## src/rtl/pc_redirect_ctrl_if.sv

```systemverilog
// Control-flow redirect bundle between the pipeline stages, the PC block and
// the redirect sequencer. The controller takes the slave side; whatever feeds
// requests and consumes halt/jreq/jval takes the master side.
interface pc_redirect_ctrl_if #(
  parameter int XLEN = 32
);
  logic [XLEN-1:0] next_pc;
  logic            mem_busy;
  logic            br_req;
  logic [XLEN-1:0] br_target;
  logic            trap_req;
  logic [XLEN-1:0] trap_pc;
  logic            mret_req;
  logic            irq;
  logic            irq_en;
  logic [XLEN-1:0] mtvec;
  logic            dbg_halt_req;
  logic            dbg_resume_req;
  logic            halt;
  logic            jreq;
  logic [XLEN-1:0] jval;
  logic            flush;
  logic [XLEN-1:0] mepc;
  logic            in_trap;
  logic            halted;

  modport slave (
    input  next_pc, mem_busy, br_req, br_target, trap_req, trap_pc, mret_req,
           irq, irq_en, mtvec, dbg_halt_req, dbg_resume_req,
    output halt, jreq, jval, flush, mepc, in_trap, halted
  );

  modport master (
    output next_pc, mem_busy, br_req, br_target, trap_req, trap_pc, mret_req,
           irq, irq_en, mtvec, dbg_halt_req, dbg_resume_req,
    input  halt, jreq, jval, flush, mepc, in_trap, halted
  );
endinterface

```

## src/rtl/pc_redirect_ctrl.sv

```systemverilog
// Redirect sequencer for the PC block: arbitrates trap / interrupt / mret /
// branch, parks redirects that arrive during a memory stall, generates the
// post-redirect flush window and handles debug halt/resume.
//
// state    | meaning
// ---------+-------------------------------------------------------------
// S_RUN    | normal execution, redirects issued when memory is not busy
// S_FLUSH  | squashing wrong-path fetch/decode for FLUSH_CYCLES cycles
// S_HALTED | debug-halted, waiting for dbg_resume_req
module pc_redirect_ctrl #(
  parameter int XLEN         = 32,
  parameter int FLUSH_CYCLES = 2
) (
  input  logic              clk,
  input  logic              xreset_n,
  pc_redirect_ctrl_if.slave bus
);
  typedef enum logic [1:0] {S_RUN = 2'd0, S_FLUSH = 2'd1, S_HALTED = 2'd2} state_t;
  // Numeric value doubles as priority rank among live requests
  typedef enum logic [2:0] {
    K_NONE = 3'd0, K_BR = 3'd1, K_MRET = 3'd2, K_IRQ = 3'd3, K_TRAP = 3'd4
  } kind_t;

  state_t          state_q, state_d;
  logic [2:0]      flush_cnt_q, flush_cnt_d;
  logic            pend_valid_q, pend_valid_d;
  kind_t           pend_kind_q, pend_kind_d;
  logic [XLEN-1:0] pend_target_q, pend_target_d;
  logic [XLEN-1:0] pend_epc_q, pend_epc_d;
  logic            dbg_pend_q, dbg_pend_d;
  logic            in_trap_q, in_trap_d;
  logic [XLEN-1:0] mepc_q, mepc_d;

  kind_t           new_kind, sel_kind;
  logic [XLEN-1:0] new_target, new_epc, sel_target, sel_epc;
  logic            irq_live;
  logic            halt_c, jreq_c;
  logic [XLEN-1:0] jval_c;

  // Highest-priority request presented this cycle, ignoring the pending slot
  always_comb begin
    irq_live   = bus.irq & bus.irq_en & ~in_trap_q;
    new_kind   = K_NONE;
    new_target = '0;
    new_epc    = '0;
    if (bus.trap_req) begin
      new_kind   = K_TRAP;
      new_target = bus.mtvec;
      new_epc    = bus.trap_pc;
    end else if (irq_live) begin
      new_kind   = K_IRQ;
      new_target = bus.mtvec;
      new_epc    = bus.next_pc;
    end else if (bus.mret_req) begin
      new_kind   = K_MRET;
      new_target = mepc_q;
    end else if (bus.br_req) begin
      new_kind   = K_BR;
      new_target = bus.br_target;
    end
  end

  // The pending slot ranks below trap/irq but above mret/branch
  always_comb begin
    if (new_kind == K_TRAP || new_kind == K_IRQ || !pend_valid_q) begin
      sel_kind   = new_kind;
      sel_target = new_target;
      sel_epc    = new_epc;
    end else begin
      sel_kind   = pend_kind_q;
      sel_target = pend_target_q;
      sel_epc    = pend_epc_q;
    end
  end

  // Next-state and redirect decode
  always_comb begin
    state_d       = state_q;
    flush_cnt_d   = flush_cnt_q;
    pend_valid_d  = pend_valid_q;
    pend_kind_d   = pend_kind_q;
    pend_target_d = pend_target_q;
    pend_epc_d    = pend_epc_q;
    dbg_pend_d    = dbg_pend_q;
    in_trap_d     = in_trap_q;
    mepc_d        = mepc_q;
    halt_c        = 1'b0;
    jreq_c        = 1'b0;
    jval_c        = '0;
    unique case (state_q)
      S_RUN: begin
        if (bus.mem_busy) begin
          halt_c = 1'b1;
          if (new_kind != K_NONE && (!pend_valid_q || new_kind > pend_kind_q)) begin
            pend_valid_d  = 1'b1;
            pend_kind_d   = new_kind;
            pend_target_d = new_target;
            pend_epc_d    = new_epc;
          end
          if (bus.dbg_halt_req) dbg_pend_d = 1'b1;
        end else if (sel_kind != K_NONE) begin
          jreq_c       = 1'b1;
          jval_c       = {sel_target[XLEN-1:2], 2'b00};
          pend_valid_d = 1'b0;
          state_d      = S_FLUSH;
          flush_cnt_d  = 3'(FLUSH_CYCLES);
          if (sel_kind == K_TRAP || sel_kind == K_IRQ) begin
            mepc_d    = sel_epc;
            in_trap_d = 1'b1;
          end else if (sel_kind == K_MRET) begin
            in_trap_d = 1'b0;
          end
          if (bus.dbg_halt_req) dbg_pend_d = 1'b1;
        end else if (bus.dbg_halt_req || dbg_pend_q) begin
          state_d = S_HALTED;
        end
      end
      S_FLUSH: begin
        if (bus.dbg_halt_req) dbg_pend_d = 1'b1;
        if (bus.mem_busy) begin
          halt_c = 1'b1;
        end else if (flush_cnt_q == 3'd1) begin
          flush_cnt_d = 3'd0;
          state_d     = (dbg_pend_q || bus.dbg_halt_req) ? S_HALTED : S_RUN;
        end else begin
          flush_cnt_d = flush_cnt_q - 3'd1;
        end
      end
      S_HALTED: begin
        halt_c = 1'b1;
        if (bus.dbg_resume_req) begin
          state_d    = S_RUN;
          dbg_pend_d = 1'b0;
        end
      end
      default: state_d = S_RUN;
    endcase
  end

  // State and bookkeeping registers
  always_ff @(posedge clk or negedge xreset_n) begin
    if (!xreset_n) begin
      state_q       <= S_RUN;
      flush_cnt_q   <= 3'd0;
      pend_valid_q  <= 1'b0;
      pend_kind_q   <= K_NONE;
      pend_target_q <= '0;
      pend_epc_q    <= '0;
      dbg_pend_q    <= 1'b0;
      in_trap_q     <= 1'b0;
      mepc_q        <= '0;
    end else begin
      state_q       <= state_d;
      flush_cnt_q   <= flush_cnt_d;
      pend_valid_q  <= pend_valid_d;
      pend_kind_q   <= pend_kind_d;
      pend_target_q <= pend_target_d;
      pend_epc_q    <= pend_epc_d;
      dbg_pend_q    <= dbg_pend_d;
      in_trap_q     <= in_trap_d;
      mepc_q        <= mepc_d;
    end
  end

  // Combinational outputs are held at zero while reset is asserted
  assign bus.halt    = halt_c & xreset_n;
  assign bus.jreq    = jreq_c & xreset_n;
  assign bus.jval    = jval_c & {XLEN{xreset_n}};
  assign bus.flush   = (state_q == S_FLUSH) & xreset_n;
  assign bus.halted  = (state_q == S_HALTED) & xreset_n;
  assign bus.mepc    = mepc_q;
  assign bus.in_trap = in_trap_q;
endmodule

```

## src/flat_wrapper.sv

```systemverilog
// flat-port wrapper written by rule: the top's interface ports become plain ports
module pc_redirect_ctrl_flat 
#(
  parameter int XLEN         = 32,
  parameter int FLUSH_CYCLES = 2
)
  (clk, xreset_n, bus_next_pc, bus_mem_busy, bus_br_req, bus_br_target, bus_trap_req, bus_trap_pc, bus_mret_req, bus_irq, bus_irq_en, bus_mtvec, bus_dbg_halt_req, bus_dbg_resume_req, bus_halt, bus_jreq, bus_jval, bus_flush, bus_mepc, bus_in_trap, bus_halted);
  pc_redirect_ctrl_if #(.XLEN(XLEN)) bus_i ();
  input  logic clk;
  input  logic xreset_n;
  input wire logic [$bits(bus_i.next_pc)-1:0] bus_next_pc;
  input wire logic [$bits(bus_i.mem_busy)-1:0] bus_mem_busy;
  input wire logic [$bits(bus_i.br_req)-1:0] bus_br_req;
  input wire logic [$bits(bus_i.br_target)-1:0] bus_br_target;
  input wire logic [$bits(bus_i.trap_req)-1:0] bus_trap_req;
  input wire logic [$bits(bus_i.trap_pc)-1:0] bus_trap_pc;
  input wire logic [$bits(bus_i.mret_req)-1:0] bus_mret_req;
  input wire logic [$bits(bus_i.irq)-1:0] bus_irq;
  input wire logic [$bits(bus_i.irq_en)-1:0] bus_irq_en;
  input wire logic [$bits(bus_i.mtvec)-1:0] bus_mtvec;
  input wire logic [$bits(bus_i.dbg_halt_req)-1:0] bus_dbg_halt_req;
  input wire logic [$bits(bus_i.dbg_resume_req)-1:0] bus_dbg_resume_req;
  output wire logic [$bits(bus_i.halt)-1:0] bus_halt;
  output wire logic [$bits(bus_i.jreq)-1:0] bus_jreq;
  output wire logic [$bits(bus_i.jval)-1:0] bus_jval;
  output wire logic [$bits(bus_i.flush)-1:0] bus_flush;
  output wire logic [$bits(bus_i.mepc)-1:0] bus_mepc;
  output wire logic [$bits(bus_i.in_trap)-1:0] bus_in_trap;
  output wire logic [$bits(bus_i.halted)-1:0] bus_halted;
  assign bus_i.next_pc = bus_next_pc;
  assign bus_i.mem_busy = bus_mem_busy;
  assign bus_i.br_req = bus_br_req;
  assign bus_i.br_target = bus_br_target;
  assign bus_i.trap_req = bus_trap_req;
  assign bus_i.trap_pc = bus_trap_pc;
  assign bus_i.mret_req = bus_mret_req;
  assign bus_i.irq = bus_irq;
  assign bus_i.irq_en = bus_irq_en;
  assign bus_i.mtvec = bus_mtvec;
  assign bus_i.dbg_halt_req = bus_dbg_halt_req;
  assign bus_i.dbg_resume_req = bus_dbg_resume_req;
  assign bus_halt = bus_i.halt;
  assign bus_jreq = bus_i.jreq;
  assign bus_jval = bus_i.jval;
  assign bus_flush = bus_i.flush;
  assign bus_mepc = bus_i.mepc;
  assign bus_in_trap = bus_i.in_trap;
  assign bus_halted = bus_i.halted;
  pc_redirect_ctrl #(.XLEN(XLEN), .FLUSH_CYCLES(FLUSH_CYCLES)) u_core (.clk(clk), .xreset_n(xreset_n), .bus(bus_i));
endmodule
```

## config.mk

```make
export PLATFORM = asap7
export DESIGN_NAME = pc_redirect_ctrl_flat
export DESIGN_NICKNAME = d
export VERILOG_FILES = /design/src/rtl/pc_redirect_ctrl_if.sv /design/src/rtl/pc_redirect_ctrl.sv /design/src/flat_wrapper.sv
export SDC_FILE = /design/constraint.sdc
export NUM_CORES = 1
export LEC_CHECK = 0
export ABC_CLOCK_PERIOD_IN_PS = 1495
export BUFFER_PORTS_ARGS = -buffer_cell BUFx2_ASAP7_75t_R
export CAP_MARGIN = 0
export CORE_ASPECT_RATIO = 1.4
export CORE_MARGIN = 2.5
export CORE_UTILIZATION = 30
export CORNER = WC
export DETAILED_ROUTE_END_ITERATION = 12
export GPL_ROUTABILITY_DRIVEN = 1
export REMOVE_ABC_BUFFERS = 1
export SETUP_SLACK_MARGIN = 30.0
export SYNTH_ARGS = -nofsm -noshare
export SYNTH_HDL_FRONTEND = slang
export SYNTH_SLANG_ARGS = --single-unit
```

## constraint.sdc

```tcl
# times in ps, capacitances in fF
create_clock -name clk -period 1495 [get_ports clk]
set_input_delay 224.25 -clock clk [delete_from_list [all_inputs] [get_ports clk]]
set_output_delay 224.25 -clock clk [all_outputs]
set_load 0.5 [all_outputs]
```

## asap7_excerpts/config.mk

```make
# From asap7/config.mk (excerpt)
# A value set with ?= is a default, which the design's own settings replace.
export DONT_USE_CELLS          = *x1p*_ASAP7* *xp*_ASAP7*
export DONT_USE_CELLS          += SDF* ICG*
export MIN_ROUTING_LAYER       ?= M2
export MIN_CLK_ROUTING_LAYER   ?= M4
export MAX_ROUTING_LAYER       ?= M7
```

## asap7_excerpts/tech.lef

```lef
# From asap7/lef/asap7_tech_1x_201209.lef (excerpt)
LAYER M1
  TYPE ROUTING ;
  DIRECTION VERTICAL ;
  PITCH 0.036 ;
  WIDTH 0.018 ;
END M1
LAYER M2
  TYPE ROUTING ;
  DIRECTION HORIZONTAL ;
  WIDTH 0.018 ;
  PITCH 0.045 0.036 ;
END M2
LAYER M3
  TYPE ROUTING ;
  DIRECTION VERTICAL ;
  PITCH 0.036 ;
  WIDTH 0.018 ;
END M3
LAYER M4
  TYPE ROUTING ;
  DIRECTION HORIZONTAL ;
  PITCH 0.048 ;
  WIDTH 0.024 ;
END M4
LAYER M5
  TYPE ROUTING ;
  DIRECTION VERTICAL ;
  PITCH 0.048 ;
  WIDTH 0.024 ;
END M5
LAYER M6
  TYPE ROUTING ;
  DIRECTION HORIZONTAL ;
  PITCH 0.064 ;
  WIDTH 0.032 ;
END M6
LAYER M7
  TYPE ROUTING ;
  DIRECTION VERTICAL ;
  PITCH 0.064 ;
  WIDTH 0.032 ;
  TYPE ROUTING ;
  DIRECTION VERTICAL ;
END M7
# From asap7/lef/asap7sc7p5t_28_R_1x_220121a.lef (excerpt)
SITE asap7sc7p5t
  CLASS CORE ;
  SIZE 0.054 BY 0.270 ;
END asap7sc7p5t
```

## asap7_excerpts/setRC.tcl

```tcl
# From asap7/setRC.tcl (excerpt)
# Resistance in kohm and capacitance in fF, per um of wire. Final timing uses extracted values instead.
set_layer_rc -layer M2 -resistance 4.62311E-02 -capacitance 1.84542E-01
set_layer_rc -layer M3 -resistance 3.63251E-02 -capacitance 1.53955E-01
set_layer_rc -layer M4 -resistance 2.03083E-02 -capacitance 1.89434E-01
set_layer_rc -layer M5 -resistance 1.93005E-02 -capacitance 1.71593E-01
set_layer_rc -layer M6 -resistance 1.18619E-02 -capacitance 1.76146E-01
set_layer_rc -layer M7 -resistance 1.25311E-02 -capacitance 1.47030E-01
set_wire_rc -signal -resistance 3.23151E-02 -capacitance 1.73323E-01
set_wire_rc -clock -resistance 5.13971E-02 -capacitance 1.44549E-01
```

## asap7_excerpts/cells.lib

```liberty
/* Parts of the Liberty data used for synthesis and timing (excerpt, values as in the source).
   Cells: for some kinds of gate, the type with the most instances after synthesis of the first run.
   Some cells of the worst setup path after layout of the first run are included. Some of that
   path's arcs have their delay table, with only the index points near the path's slews and loads.
   Where several tables fit an arc's edges, the slowest sets its delay; tables that set no delay on
   this path are left out. The other tables are samples, cut to their first index points. Units and
   nominal conditions, the same in each file, are given once. Everything else is left out. */
/* asap7/lib/NLDM/asap7sc7p5t_AO_RVT_SS_nldm_211120.lib.gz */
library (asap7sc7p5t_AO_RVT_SS_nldm_211120) {
  delay_model : table_lookup;
  capacitive_load_unit (1,ff);
  leakage_power_unit : "1pW";
  time_unit : "1ps";
  voltage_unit : "1V";
  nom_temperature : 100;
  nom_voltage : 0.63;
  operating_conditions (PVT_0P63V_100C) {
    process : 1;
    temperature : 100;
    voltage : 0.63;
  }
  lu_table_template (delay_template_7x7_x1) {
    variable_1 : input_net_transition;
    variable_2 : total_output_net_capacitance;
  }
  cell (AO31x2_ASAP7_75t_R) {
    area : 0.23328;
    pin (Y) {
      direction : output;
      function : "(A1 * A2 * A3) + (B)";
      timing () {
        related_pin : "B";
        timing_sense : positive_unate;
        timing_type : combinational;
        when : "(A1 * A2 * !A3)";
        cell_rise (delay_template_7x7_x1) {
          index_1 ("160, 320");
          index_2 ("5.76, 11.52, 23.04");
          values ( \
            "94.2046, 113.715, 151.101", \
            "124.052, 144.138, 181.321" \
          );
        }
      }
    }
    pin (A1) {
      direction : input;
      capacitance : 1.02485;
    }
    pin (A2) {
      direction : input;
      capacitance : 0.952211;
    }
    pin (A3) {
      direction : input;
      capacitance : 0.942882;
    }
    pin (B) {
      direction : input;
      capacitance : 0.85922;
    }
  }
  cell (AOI21x1_ASAP7_75t_R) {
    area : 0.11664;
    leakage_power () {
      value : 1808.77;
    }
    pin (Y) {
      direction : output;
      function : "(!A1 * !B) + (!A2 * !B)";
    }
    pin (A1) {
      direction : input;
      capacitance : 1.02945;
    }
    pin (A2) {
      direction : input;
      capacitance : 0.885352;
    }
    pin (B) {
      direction : input;
      capacitance : 1.06635;
    }
  }
}
/* asap7/lib/NLDM/asap7sc7p5t_INVBUF_RVT_SS_nldm_220122.lib.gz */
library (asap7sc7p5t_INVBUF_RVT_SS_nldm_211120) {
  lu_table_template (delay_template_7x7_x1) {
    variable_1 : input_net_transition;
    variable_2 : total_output_net_capacitance;
  }
  cell (BUFx2_ASAP7_75t_R) {
    area : 0.0729;
    leakage_power () {
      value : 1885.9;
    }
    pin (Y) {
      direction : output;
      function : "A";
    }
    pin (A) {
      direction : input;
      capacitance : 0.5065;
    }
  }
  cell (BUFx3_ASAP7_75t_R) {
    area : 0.08748;
    pin (Y) {
      direction : output;
      function : "A";
      timing () {
        related_pin : "A";
        timing_sense : positive_unate;
        timing_type : combinational;
        cell_rise (delay_template_7x7_x1) {
          index_1 ("5, 10");
          index_2 ("11.52, 23.04, 46.08, 92.16");
          values ( \
            "44.7256, 69.5331, 118.873, 217.384", \
            "46.5008, 71.3093, 120.657, 219.173" \
          );
        }
      }
    }
    pin (A) {
      direction : input;
      capacitance : 0.587707;
    }
  }
  cell (INVx1_ASAP7_75t_R) {
    area : 0.04374;
    leakage_power () {
      value : 707.158;
    }
    pin (Y) {
      direction : output;
      function : "!A";
    }
    pin (A) {
      direction : input;
      capacitance : 0.578766;
    }
  }
}
/* asap7/lib/NLDM/asap7sc7p5t_OA_RVT_SS_nldm_211120.lib.gz */
library (asap7sc7p5t_OA_RVT_SS_nldm_211120) {
  lu_table_template (delay_template_7x7_x1) {
    variable_1 : input_net_transition;
    variable_2 : total_output_net_capacitance;
  }
  power_lut_template (power_template_7x7_x1) {
    variable_1 : input_transition_time;
    variable_2 : total_output_net_capacitance;
  }
  cell (OA211x2_ASAP7_75t_R) {
    area : 0.11664;
    leakage_power () {
      value : 2244.72;
    }
    pin (Y) {
      direction : output;
      function : "(A1 * B * C) + (A2 * B * C)";
      timing () {
        related_pin : "A2";
        timing_sense : positive_unate;
        timing_type : combinational;
        cell_rise (delay_template_7x7_x1) {
          index_1 ("20, 40");
          index_2 ("1.44, 2.88, 5.76");
          values ( \
            "41.541, 48.0157, 58.9054", \
            "47.8231, 54.2805, 65.1626" \
          );
        }
      }
      timing () {
        related_pin : "B";
        timing_sense : positive_unate;
        timing_type : combinational;
        when : "(A1 * !A2 * C)";
        cell_rise (delay_template_7x7_x1) {
          index_1 ("160, 320");
          index_2 ("1.44, 2.88");
          values ( \
            "69.511, 76.3504", \
            "85.0829, 92.5913" \
          );
        }
      }
      internal_power () {
        related_pin : "C";
        when : "(!A1 * A2 * B)";
        rise_power (power_template_7x7_x1) {
          index_1 ("5, 10, 20");
          index_2 ("1.44, 2.88, 5.76");
          values ( \
            "0.144204, 0.147983, 0.153356", \
            "0.143526, 0.147316, 0.152739", \
            "0.142332, 0.146423, 0.15177" \
          );
        }
      }
    }
    pin (A1) {
      direction : input;
      capacitance : 0.452518;
    }
    pin (A2) {
      direction : input;
      capacitance : 0.481403;
    }
    pin (B) {
      direction : input;
      capacitance : 0.364942;
    }
    pin (C) {
      direction : input;
      capacitance : 0.375156;
    }
  }
}
/* asap7/lib/NLDM/asap7sc7p5t_SEQ_RVT_SS_nldm_220123.lib */
library (asap7sc7p5t_SEQ_RVT_SS_nldm_220123) {
  power_lut_template (passive_power_template_7x1) {
    variable_1 : input_transition_time;
  }
  cell (DFFASRHQNx1_ASAP7_75t_R) {
    area : 0.37908;
    leakage_power () {
      value : 4004.39;
    }
    pin (QN) {
      direction : output;
      function : "IQN";
    }
    pin (CLK) {
      direction : input;
      capacitance : 0.433982;
      internal_power () {
        when : "(!D * !RESETN * !SETN * !QN)";
        rise_power (passive_power_template_7x1) {
          index_1 ("5, 10, 20");
          values ( \
            "0.212268, 0.210696, 0.208206" \
          );
        }
      }
    }
    pin (D) {
      direction : input;
      capacitance : 0.527811;
    }
    pin (RESETN) {
      direction : input;
      capacitance : 0.704025;
    }
    pin (SETN) {
      direction : input;
      capacitance : 1.02641;
    }
    ff (IQN,IQNN) {
      clear : "!SETN";
      clocked_on : "CLK";
      next_state : "!D";
      preset : "!RESETN";
    }
  }
}
/* asap7/lib/NLDM/asap7sc7p5t_SIMPLE_RVT_SS_nldm_211120.lib.gz */
library (asap7sc7p5t_SIMPLE_RVT_SS_nldm_211120) {
  lu_table_template (delay_template_7x7_x1) {
    variable_1 : input_net_transition;
    variable_2 : total_output_net_capacitance;
  }
  cell (OR2x2_ASAP7_75t_R) {
    area : 0.08748;
    pin (Y) {
      direction : output;
      function : "(A) + (B)";
      timing () {
        related_pin : "B";
        timing_sense : positive_unate;
        timing_type : combinational;
        cell_rise (delay_template_7x7_x1) {
          index_1 ("80, 160");
          index_2 ("23.04, 46.08, 92.16");
          values ( \
            "119.247, 193.085, 340.648", \
            "134.68, 208.346, 355.525" \
          );
        }
      }
    }
    pin (A) {
      direction : input;
      capacitance : 0.473034;
    }
    pin (B) {
      direction : input;
      capacitance : 0.486821;
    }
  }
}
```

* Use of the excerpt's cells after synthesis of the first run
Cells by type:
- DFFASRHQNx1 | count 105, total area 39.803 um^2
- BUFx2 | count 92, total area 6.707 um^2
- OA211x2 | count 87, total area 10.148 um^2
- AOI21x1 | count 61, total area 7.115 um^2
- INVx1 | count 48, total area 2.100 um^2
- BUFx3 | count 14, total area 1.225 um^2
- OR2x2 | count 3, total area 0.262 um^2
- AO31x2 | count 2, total area 0.467 um^2
- types not in the excerpt (25) | count 343, total area 36.800 um^2
- all cells | count 755, total area 104.626 um^2

* Worst setup path after layout of the first run, arc by arc
Loads are pin plus wire capacitance. Wire resistance can move a delay away from a plain table lookup.
Launch: path type input -> output, arrival at the input port 224.2 ps
Arc by arc:
- BUFx3 | pins A to Y, transitions rise to rise, input wire delay 0.1 ps, input transition 0.2 ps, fanout 30, load 27.60 fF, cell delay 63.7 ps, output arrival 288.0 ps
- AO31x2 | pins B to Y, transitions rise to rise, input wire delay 23.7 ps, input transition 167.1 ps, fanout 15, load 10.56 fF, cell delay 111.2 ps, output arrival 422.9 ps
- OR2x2 | pins B to Y, transitions rise to rise, input wire delay 0.4 ps, input transition 89.3 ps, fanout 35, load 31.11 fF, cell delay 134.0 ps, output arrival 557.3 ps
- BUFx2 | pins A to Y, transitions rise to rise, input wire delay 27.1 ps, input transition 261.1 ps, fanout 26, load 22.21 fF, cell delay 138.9 ps, output arrival 723.3 ps
- OA211x2 | pins B to Y, transitions rise to rise, input wire delay 6.6 ps, input transition 177.3 ps, fanout 1, load 0.53 fF, cell delay 66.8 ps, output arrival 796.7 ps
- OA211x2 | pins A2 to Y, transitions rise to rise, input wire delay 0.0 ps, input transition 22.8 ps, fanout 1, load 0.67 fF, cell delay 38.9 ps, output arrival 835.7 ps
- BUFx2 | pins A to Y, transitions rise to rise, input wire delay 0.1 ps, input transition 22.9 ps, fanout 1, load 1.42 fF, cell delay 30.8 ps, output arrival 866.5 ps
End of the path: data arrival time 866.7 ps, data required time 1270.8 ps, slack 404.0 ps

==> impl_metrics.sql, run 1 <==
INSERT INTO impl_metrics (metric_group, metric, value, unit) VALUES
('timing', 'timing.final.crit_period', '1091', 'ps'),
('timing', 'report.final.setup_viol', '0', ''),
('power', 'leakagePower', '1160', 'nW'),
('routing', 'routed_wire_length_per_instance', '2.86', 'um'),
('critical_path', 'cp-end-kind', 'primary output', ''),
('clocking', 'cts.clk_slew.worst_paths', '30', 'ps'),
('synth', 'synthDistinctLibCells', '33', ''),
('routing', 'num_vias', '8601', ''),
('clocking', 'worst_skew_pair.late_latency', '83', 'ps'),
('floorplanning', 'fp.dieH', '27.1', 'um'),
('power', 'peakVddDrop', '0.686', 'mV'),
('run', 'drv.max_cap_violation_count', '0', ''),
('layout', 'antennaDiodeCount', '0', ''),
('synth', 'yosys-top-cells-area', 'DFFASRHQNx1_ASAP7_75t_R 38%, OA211x2_ASAP7_75t_R 9.7%, OA21x2_ASAP7_75t_R 7.1%', ''),
('timing', 'max_freq', '917', 'MHz'),
('layout', 'stdcell_count', '1141', ''),
('power', 'clock_power_share', '12.7', '%'),
('timing', 'sum_of_negative_setup_slack', '0', 'ps'),
('run_status', 'result_of_the_run', 'finished, final reports clean', ''),
('timing', 'setup_repair_after_global_routing_missed_its_margin', 'no', ''),
('synth', 'yosys.area.top_type', 'DFFASRHQNx1_ASAP7_75t_R', ''),
('synth', 'yosys-top-cells-count', '105 x DFFASRHQNx1_ASAP7_75t_R, 92 x BUFx2_ASAP7_75t_R, 87 x OA211x2_ASAP7_75t_R', ''),
('placement', 'dpl.cell_count', '1125', ''),
('clocking', 'holdBufCountCts', '0', ''),
('timing', 'drv_slew', '0', ''),
('timing', 'maxSlewHeadroom', '13.4', '%'),
('power', 'internal_power', '0.220', 'mW'),
('floorplanning', 'fp.coreArea', '344', 'um2'),
('placement', 'io_buffer_count', '200', ''),
('routing', 'detail_route.vias_per_cell', '7.54', ''),
('grt', 'grt_overflow_total', '0', ''),
('routing', 'first_iter_violations', '299', ''),
('floorplanning', 'initial_core_util', '30.4', '%'),
('clocking', 'cts_setup_buffers', '0', ''),
('layout', 'final_design_utilization', '36.0', '%'),
('placement', 'gp_routability_congestion', '0.552', ''),
('worst_hold_path', 'hp-class', 'reg2reg', ''),
('timing', 'post_route_skew', '4.85', 'ps'),
('floorplanning', 'std_cell_rows', '81', ''),
('grt', 'global_route.usage.total', '6.81', '%'),
('synth', 'synth-seq-cells', '105', ''),
('routing', 'drtAntennaViolNets', '0', ''),
('timing', 'finalCritPeriodShare', '73.0', '%'),
('grt', 'grt_first_pass_wirelength', '4.75', 'mm'),
('clocking', 'cts_max_level', '3', ''),
('floorplanning', 'die_area', '563', 'um2'),
('timing', 'worst-slew-pin-transition', '277', 'ps'),
('synth', 'mappedNetlistArea', '105', 'um2'),
('routing', 'drt_drc_violations_left', '0', ''),
('synth', 'yosys_warnings', '1', ''),
('synth', 'synth_most_common_cell', 'DFFASRHQNx1_ASAP7_75t_R', ''),
('critical_path', 'timing.critical_path.fanout_max', '35', ''),
('clocking', 'tritoncts', 'done', ''),
('timing', 'layout_setup_ws', '404', 'ps'),
('power', 'p_sw_share', '37.7', '%'),
('placement', 'post-dp-hpwl', '2.39', 'mm'),
('layout', 'layout_area_growth_over_synthesis', '18.1', '%'),
('layout', 'nNetsFinal', '1112', ''),
('power', 'power_per_cell_area', '2870', 'nW/um2'),
('grt', 'grt_start_max_net_pins', '79', ''),
('critical_path', 'arrival', '867', 'ps'),
('grt', 'vias_in_the_first_global_route', '7713', ''),
('power', 'comb_power_share', '46.1', '%'),
('synth', 'post_synth.cell_area_avg', '0.139', 'um2'),
('synth', 'sequential_fraction_of_the_synthesis_area', '38.0', '%'),
('clocking', 'max-clock-path-buffers', '2', ''),
('critical_path', 'startpoint_type', 'input port', ''),
('routing', 'routed_wirelength', '3.26', 'mm'),
('clocking', 'cts_resized', '0', ''),
('placement', 'placement.setup.worst_slack', '419', 'ps'),
('synth', 'synthDominantCellAreaShare', '38.0', '%');
layer usage:
layer	global-route usage, %	part of all wire [%]	wire length [um]
M3	13.3	48	1550
M6	0	0	0
M2	13.6	34	1110
M4	2.81	10	329
M7	0	0	0
M5	3.69	8.2	269
critical path, cell delays in order:
cell,delay [ps]
BUFx3_ASAP7_75t_R,64
AO31x2_ASAP7_75t_R,111
OR2x2_ASAP7_75t_R,134
BUFx2_ASAP7_75t_R,139
OA211x2_ASAP7_75t_R,67
OA211x2_ASAP7_75t_R,39
BUFx2_ASAP7_75t_R,31
area by class of cell:
type	instances	area, um2	share of cell area (%)
tie	107	4.68	3.79
clock buffer	11	1.95	1.58
multi-input combinational	487	53.8	43.5
inverter	48	2.10	1.70
clock inverter	5	0.642	0.519
sequential	105	39.8	32.2
tap	162	4.72	3.82
timing repair buffer	216	15.9	12.8
cells by family (layout without fill, tap and decap cells):
family | after synthesis | in the layout | share of synthesized area, %
buffers and inverters | 161 | 280 | 10.4
other | 2 | 107 | 0.0836
DFF | 105 | 105 | 38.0
AOI/OAI and AO/OA | 308 | 308 | 35.3
and+or+nand+nor | 179 | 179 | 16.1
sequential cells by signal (all words and copies together), names as in the netlist:
name / flops
u_core.pend_epc_q: 32
u_core.pend_valid_q: 1
u_core.pend_kind_q: 3
u_core.bus.mepc: 32
u_core.flush_cnt_q: 3
u_core.dbg_pend_q: 1
u_core.pend_target_q: 30
u_core.state_q: 2
u_core.bus.in_trap: 1
final timing paths:
check | from | endpoint | slack [ps] | cells past startpoint
max in group asynchronous | xreset_n | u_core.bus.mepc[8] | 1095 | 2
min | u_core.pend_epc_q[23] | u_core.pend_epc_q[23] | 82 | 1
max reg2reg | u_core.pend_valid_q | u_core.bus.mepc[31] | 555 | 8
min reg2reg | u_core.pend_epc_q[23] | u_core.pend_epc_q[23] | 82 | 1
min in group asynchronous | xreset_n | u_core.pend_target_q[10] | 160 | 1
max | bus_trap_req | bus_jval[23] | 404 | 7
power by group through the flow:
stage | sequential, mW | combinational, mW | clock, mW
2_1_floorplan | 0.145 | 0.126 | 0
3_3_place_gp | 0.147 | 0.163 | 0
6_report | 0.146 | 0.164 | 0.0452
4_1_cts | 0.146 | 0.165 | 0.0462
5_1_grt | 0.148 | 0.173 | 0.0485
3_5_place_dp | 0.148 | 0.165 | 0
placed cells by master, fill, tap and decap left out, types with 2 or more instances in the layout:
cell and n:
BUFx2_ASAP7_75t_R 209, AND3x1_ASAP7_75t_R 7, NAND2x1_ASAP7_75t_R 41, AOI21x1_ASAP7_75t_R 61, AO21x1_ASAP7_75t_R 15, AOI22x1_ASAP7_75t_R 27, AO31x2_ASAP7_75t_R 2, OA21x2_ASAP7_75t_R 73
AO32x1_ASAP7_75t_R 4, INVx4_ASAP7_75t_R 2, AOI221x1_ASAP7_75t_R 6, DFFASRHQNx1_ASAP7_75t_R 105, INVx3_ASAP7_75t_R 2, TIEHIx1_ASAP7_75t_R 105, NOR2x1_ASAP7_75t_R 39, AND2x2_ASAP7_75t_R 14
NAND3x1_ASAP7_75t_R 2, OA211x2_ASAP7_75t_R 87, BUFx3_ASAP7_75t_R 6, OR3x1_ASAP7_75t_R 30, AND5x1_ASAP7_75t_R 27, BUFx8_ASAP7_75t_R 10, AO221x1_ASAP7_75t_R 30, OR4x1_ASAP7_75t_R 4
TIELOx1_ASAP7_75t_R 2, AND4x1_ASAP7_75t_R 9, INVx1_ASAP7_75t_R 48, OR2x2_ASAP7_75t_R 3
metrics by stage:
| stage | instance area [um2] | power (mW) | hold slack, ps |
|---|---|---|---|
| after global routing | 124 | 0.370 | 83.9 |
| after CTS | 124 | 0.357 | 81.9 |
| after detailed placement | 121 | 0.312 | 82.2 |
| final | 124 | 0.355 | 81.5 |
| after global placement | 121 | 0.311 | 81.2 |
| after floorplan | 100 | 0.270 | 79.2 |
No activity file was read; power rests on OpenSTA's default activity.
==> inputs of run 2 (changes only) <==
- ABC_CLOCK_PERIOD_IN_PS: 1495 -> 870
- clock period: 1495 -> 870 ps (I/O delays scaled with it)
==> impl_metrics.sql, run 2 (synthesis results as in run 1) <==
INSERT INTO impl_metrics (metric_group, metric, value, unit) VALUES
('floorplanning', 'top_level_ports', '207', ''),
('layout', 'layout.cells.most_common', 'BUFx2_ASAP7_75t_R', ''),
('floorplanning', 'fp.dieH', '27.1', 'um'),
('routing', 'wl_m3', '1.46', 'mm'),
('critical_path', 'timing.setup.critical_path_class', 'reg2out', ''),
('timing', 'max_freq', '1280', 'MHz'),
('placement', 'gp_routability_congestion', '0.554', ''),
('routing', 'num_vias', '8653', ''),
('clocking', 'holdBufCountCts', '0', ''),
('layout', 'fillerInstances', '1746', ''),
('grt', 'global_route.usage.total', '6.76', '%'),
('critical_path', 'timing.critical_path.max_delay_family', 'flip-flops', ''),
('worst_hold_path', 'hp-class', 'in2async', ''),
('layout', 'layout_area_growth_over_synthesis', '18.6', '%'),
('critical_path', 'cpMaxStageDelayCell', 'DFFASRHQNx1_ASAP7_75t_R', ''),
('timing', 'count_of_endpoints_failing_hold_in_the_final_timing_report', '0', ''),
('clocking', 'clkSinkCount', '105', ''),
('critical_path', 'path_buf_inv', '3', ''),
('clocking', 'worst_skew_pair.late_latency', '82', 'ps'),
('placement', 'placed_area', '122', 'um2'),
('power', 'peakVddDrop', '1.18', 'mV'),
('critical_path', 'arrival', '653', 'ps'),
('timing', 'drv_slew', '0', ''),
('timing', 'report.final.setup_viol', '0', ''),
('critical_path', 'cells_along_the_critical_path', 'INVx1 -> OR4x1 -> AO31x2 -> AND3x1 -> BUFx5 -> OA211x2 -> BUFx2', ''),
('run', 'drv.max_cap_violation_count', '0', ''),
('timing', 'setup_repair_after_global_routing_missed_its_margin', 'no', ''),
('grt', 'grt_overflow_total', '0', ''),
('layout', 'mostFrequentLayoutCells', '213 x BUFx2_ASAP7_75t_R, 105 x DFFASRHQNx1_ASAP7_75t_R, 105 x TIEHIx1_ASAP7_75t_R, 87 x OA211x2_ASAP7_75t_R, 73 x OA21x2_ASAP7_75t_R', ''),
('layout', 'antennaDiodeCount', '0', ''),
('clocking', 'cts_setup_buffers', '0', ''),
('routing', 'wl_m2', '1.12', 'mm'),
('timing', 'post_route_skew', '5.28', 'ps'),
('grt', 'grt_first_pass_wirelength', '4.73', 'mm'),
('clocking', 'numCtsBuffers', '9', ''),
('grt', 'grt_start_max_net_pins', '74', ''),
('routing', 'drtAntennaViolNets', '0', ''),
('timing', 'worst-slew-pin-transition', '268', 'ps'),
('clocking', 'max-clock-path-buffers', '2', ''),
('layout', 'drive_above_1_share', '42.7', '%'),
('clocking', 'cts_root_buffer', 'BUFx8_ASAP7_75t_R', ''),
('routing', 'drt_drc_violations_left', '0', ''),
('critical_path', 'cp-end-kind', 'primary output', ''),
('routing', 'routed_wirelength', '3.26', 'mm'),
('floorplanning', 'fp.coreArea', '344', 'um2'),
('critical_path', 'worst_path_largest_cell_delay', '172', 'ps'),
('routing', 'drt_pass1_iterations', '4', ''),
('routing', 'detail_route.vias_per_cell', '7.55', ''),
('timing', 'sum_of_negative_setup_slack', '0', 'ps'),
('floorplanning', 'dieWidth', '20.8', 'um'),
('clocking', 'tritoncts', 'done', ''),
('critical_path', 'startpoint_type', 'flip-flop', ''),
('layout', 'final_std_cell_area_no_fill', '124', 'um2'),
('placement', 'post-dp-hpwl', '2.38', 'mm'),
('layout', 'nNetsFinal', '1117', ''),
('grt', 'vias_in_the_first_global_route', '7815', ''),
('power', 'leakagePower', '1180', 'nW'),
('timing', 'worst_hold_slack', '60.8', 'ps'),
('clocking', 'cts_max_level', '3', ''),
('run_status', 'result_of_the_run', 'finished, final reports clean', ''),
('placement', 'io_buffer_count', '200', ''),
('floorplanning', 'initial_core_util', '30.4', '%'),
('floorplanning', 'die_area', '563', 'um2'),
('clocking', 'cts.clk_slew.worst_paths', '30', 'ps'),
('routing', 'm4_length', '332', 'um'),
('timing', 'finalCritPeriodShare', '90.1', '%'),
('timing', 'timing.final.crit_period', '784', 'ps'),
('floorplanning', 'std_cell_rows', '81', ''),
('routing', 'routed_wire_length_per_instance', '2.85', 'um'),
('critical_path', 'endpoint_required_time_on_the_critical_path', '740', 'ps'),
('routing', 'first_iter_violations', '216', ''),
('power', 'report.power.total', '0.611', 'mW'),
('power', 'power_per_cell_area', '4920', 'nW/um2'),
('timing', 'maxSlewHeadroom', '16.2', '%'),
('critical_path', 'timing.critical_path.fanout_max', '28', ''),
('clocking', 'cts_resized', '0', '');
-- run 2: path summary, 6_finish.rpt --
| path | startpoint | to | slack, ps | cells past startpoint |
|---|---|---|---|---|
| worst max-delay path | u_core.pend_valid_q | bus_jval[11] | 86 | 7 |
| worst min-delay path | xreset_n | u_core.pend_target_q[10] | 61 | 1 |
| worst max register to register | u_core.pend_valid_q | u_core.bus.mepc[24] | 193 | 6 |
| worst min register to register | u_core.pend_epc_q[21] | u_core.pend_epc_q[21] | 81 | 1 |
| max in group asynchronous | xreset_n | u_core.pend_epc_q[5] | 582 | 2 |
| min in group clk | u_core.pend_epc_q[21] | u_core.pend_epc_q[21] | 81 | 1 |
-- run 2: layout make-up --
type | instances | area [um2] | share of cell area, %
tap | 162 | 4.72 | 3.81
tie | 107 | 4.68 | 3.77
multi-input combinational | 487 | 53.8 | 43.4
clock buffer | 13 | 2.20 | 1.77
sequential | 105 | 39.8 | 32.1
clock inverter | 3 | 0.262 | 0.212
inverter | 48 | 2.10 | 1.69
timing repair buffer | 221 | 16.5 | 13.3
-- run 2: report_power, final --
group	switching (mW)	internal, mW
logic	0.139	0.142
registers	0.0499	0.199
clock network	0.0395	0.0396
-- run 2: metal layers --
metal,vias up,share of wire [%],track usage (%)
M1,3106,-,-
M3,568,45,12.5
M4,178,10,2.49
M5,0,11,5.06
M2,4801,34,13.5
M6,0,0,0
M7,-,0,0
-- run 2: per-stage QoR --
step                instances  utilization, %  setup WS, ps
finish                   1146            36.1          86.2
detailed placement       1130            35.4           155
global placement         1130            35.4           152
CTS                      1146            36.1          88.6
global route             1146            36.1          57.4
floorplan                 747               -          -293
==> inputs of run 3 (changes only) <==
- CTS_BUF_LIST: default -> BUFx8_ASAP7_75t_R
==> impl_metrics.sql, run 3 (synthesis results as in run 1) <==
INSERT INTO impl_metrics (metric_group, metric, value, unit) VALUES
('floorplanning', 'fp.dieH', '27.1', 'um'),
('critical_path', 'startpoint_type', 'flip-flop', ''),
('run_status', 'result_of_the_run', 'finished, final reports clean', ''),
('critical_path', 'timing.critical_path.fanout_max', '28', ''),
('floorplanning', 'std_cell_rows', '81', ''),
('placement', 'io_buffer_count', '200', ''),
('routing', 'routed_wirelength', '3.26', 'mm'),
('routing', 'drt_pass1_iterations', '4', ''),
('critical_path', 'cp-end-kind', 'primary output', ''),
('floorplanning', 'top_level_ports', '207', ''),
('clocking', 'clkSinkCount', '105', ''),
('layout', 'final_std_cell_area_no_fill', '124', 'um2'),
('power', 'internal_power', '0.377', 'mW'),
('layout', 'stdcell_count', '1146', ''),
('critical_path', 'worst_path_largest_cell_delay', '171', 'ps'),
('power', 'peakVddDrop', '1.18', 'mV'),
('power', 'power.switching', '0.228', 'mW'),
('clocking', 'cts.clk_slew.worst_paths', '30', 'ps'),
('layout', 'layout_area_growth_over_synthesis', '18.4', '%'),
('routing', 'first_iter_violations', '250', ''),
('placement', 'dpl.cell_count', '1130', ''),
('timing', 'setup_repair_after_global_routing_missed_its_margin', 'no', ''),
('grt', 'grt_first_pass_wirelength', '4.73', 'mm'),
('clocking', 'cts_resized', '0', ''),
('critical_path', 'cells_along_the_critical_path', 'INVx1 -> OR4x1 -> AO31x2 -> AND3x1 -> BUFx5 -> OA211x2 -> BUFx2', ''),
('clocking', 'cts_setup_buffers', '0', ''),
('timing', 'drv_slew', '0', ''),
('placement', 'placement.setup.worst_slack', '155', 'ps'),
('critical_path', 'timing.setup.critical_path_class', 'reg2out', ''),
('layout', 'fillerInstances', '1748', ''),
('power', 'leakagePower', '1170', 'nW'),
('critical_path', 'worst_r2r_path_depth', '6', ''),
('power', 'clock_power_share', '12.3', '%'),
('routing', 'detail_route.vias_per_cell', '7.49', ''),
('clocking', 'tritoncts', 'done', ''),
('timing', 'maxSlewHeadroom', '15.9', '%'),
('floorplanning', 'dieWidth', '20.8', 'um'),
('grt', 'grt_start_max_net_pins', '74', ''),
('critical_path', 'timing.critical_path.max_delay_family', 'flip-flops', ''),
('grt', 'global_route.usage.total', '6.77', '%'),
('clocking', 'holdBufCountCts', '0', ''),
('timing', 'finalCritPeriodShare', '89.9', '%'),
('routing', 'num_vias', '8589', ''),
('worst_hold_path', 'hp-class', 'in2async', ''),
('placement', 'gp_routability_congestion', '0.554', ''),
('power', 'p_sw_share', '37.6', '%'),
('layout', 'drive_above_1_share', '42.6', '%'),
('routing', 'routed_wire_length_per_instance', '2.84', 'um'),
('critical_path', 'cpMaxStageDelayCell', 'DFFASRHQNx1_ASAP7_75t_R', ''),
('floorplanning', 'initial_core_util', '30.4', '%'),
('critical_path', 'arrival', '652', 'ps'),
('floorplanning', 'fp.coreArea', '344', 'um2'),
('run', 'drv.max_cap_violation_count', '0', ''),
('timing', 'timing.final.crit_period', '782', 'ps'),
('timing', 'max_freq', '1280', 'MHz'),
('floorplanning', 'die_area', '563', 'um2'),
('placement', 'placed_area', '122', 'um2'),
('clocking', 'max-clock-path-buffers', '2', ''),
('layout', 'layout.cells.most_common', 'BUFx2_ASAP7_75t_R', ''),
('layout', 'final_design_utilization', '36.1', '%'),
('timing', 'report.final.setup_viol', '0', ''),
('clocking', 'worst_skew_pair.late_latency', '83', 'ps'),
('power', 'comb_power_share', '46.5', '%'),
('clocking', 'cts_root_buffer', 'BUFx8_ASAP7_75t_R', ''),
('power', 'power_per_cell_area', '4890', 'nW/um2'),
('critical_path', 'endpoint_required_time_on_the_critical_path', '740', 'ps'),
('power', 'power.share.sequential', '41.1', '%'),
('layout', 'nNetsFinal', '1117', ''),
('timing', 'count_of_endpoints_failing_hold_in_the_final_timing_report', '0', ''),
('grt', 'vias_in_the_first_global_route', '7811', ''),
('timing', 'worst-slew-pin-transition', '269', 'ps'),
('timing', 'sum_of_negative_setup_slack', '0', 'ps'),
('clocking', 'cts_max_level', '3', ''),
('routing', 'drtAntennaViolNets', '0', ''),
('grt', 'grt_overflow_total', '0', ''),
('clocking', 'numCtsBuffers', '9', ''),
('placement', 'post-dp-hpwl', '2.38', 'mm'),
('routing', 'drt_drc_violations_left', '0', ''),
('layout', 'antennaDiodeCount', '0', ''),
('timing', 'post_route_skew', '5.15', 'ps'),
('layout', 'mostFrequentLayoutCells', '212 x BUFx2_ASAP7_75t_R, 105 x DFFASRHQNx1_ASAP7_75t_R, 105 x TIEHIx1_ASAP7_75t_R, 87 x OA211x2_ASAP7_75t_R, 73 x OA21x2_ASAP7_75t_R', ''),
('critical_path', 'path_buf_inv', '3', ''),
('timing', 'layout_setup_ws', '87.7', 'ps'),
('critical_path', 'critical_path_cell_count', '7', '');
run 3: area by class of cell:
type / count / area, um2 / area share (%)
repair buffers: 221 / 16.5 / 13.3
tie cells: 107 / 4.68 / 3.78
flip-flops and latches: 105 / 39.8 / 32.1
inverters: 48 / 2.10 / 1.69
clock inverters: 5 / 0.365 / 0.294
well taps: 162 / 4.72 / 3.81
clock buffers: 11 / 1.92 / 1.55
multi-input cells: 487 / 53.8 / 43.4
run 3: stage by stage:
step	hold WS [ps]	total power, mW
finish	61.5	0.606
global route	59.1	0.634
CTS	74.7	0.612
detailed placement	82.5	0.537
global placement	81.2	0.534
floorplan	79.2	0.464
run 3: path summary, 6_finish.rpt:
| kind | from | to | slack [ps] |
|---|---|---|---|
| max in group asynchronous | xreset_n | u_core.pend_epc_q[5] | 582 |
| setup / recovery | u_core.pend_valid_q | bus_jval[24] | 88 |
| hold reg to reg | u_core.pend_epc_q[24] | u_core.pend_epc_q[24] | 81 |
| min in group clk | u_core.pend_epc_q[24] | u_core.pend_epc_q[24] | 81 |
| hold / removal | xreset_n | u_core.pend_target_q[10] | 61 |
| setup reg to reg | u_core.pend_valid_q | u_core.bus.mepc[24] | 193 |
run 3: power by group through the flow:
| stage | sequential (mW) | combinational, mW | clock (mW) |
|---|---|---|---|
| floorplan | 0.249 | 0.216 | 0 |
| global placement | 0.252 | 0.282 | 0 |
| detailed placement | 0.253 | 0.285 | 0 |
| CTS | 0.250 | 0.285 | 0.0764 |
| global route | 0.254 | 0.299 | 0.0803 |
| finish | 0.249 | 0.282 | 0.0748 |
run 3: metal layers:
layer	global-route usage [%]	up-vias	wire length, um
M1	-	3106	-
M2	13.5	4734	1110
M3	12.5	571	1460
M4	2.49	178	328
M5	5.06	0	351
M6	0	0	0
M7	0	-	0
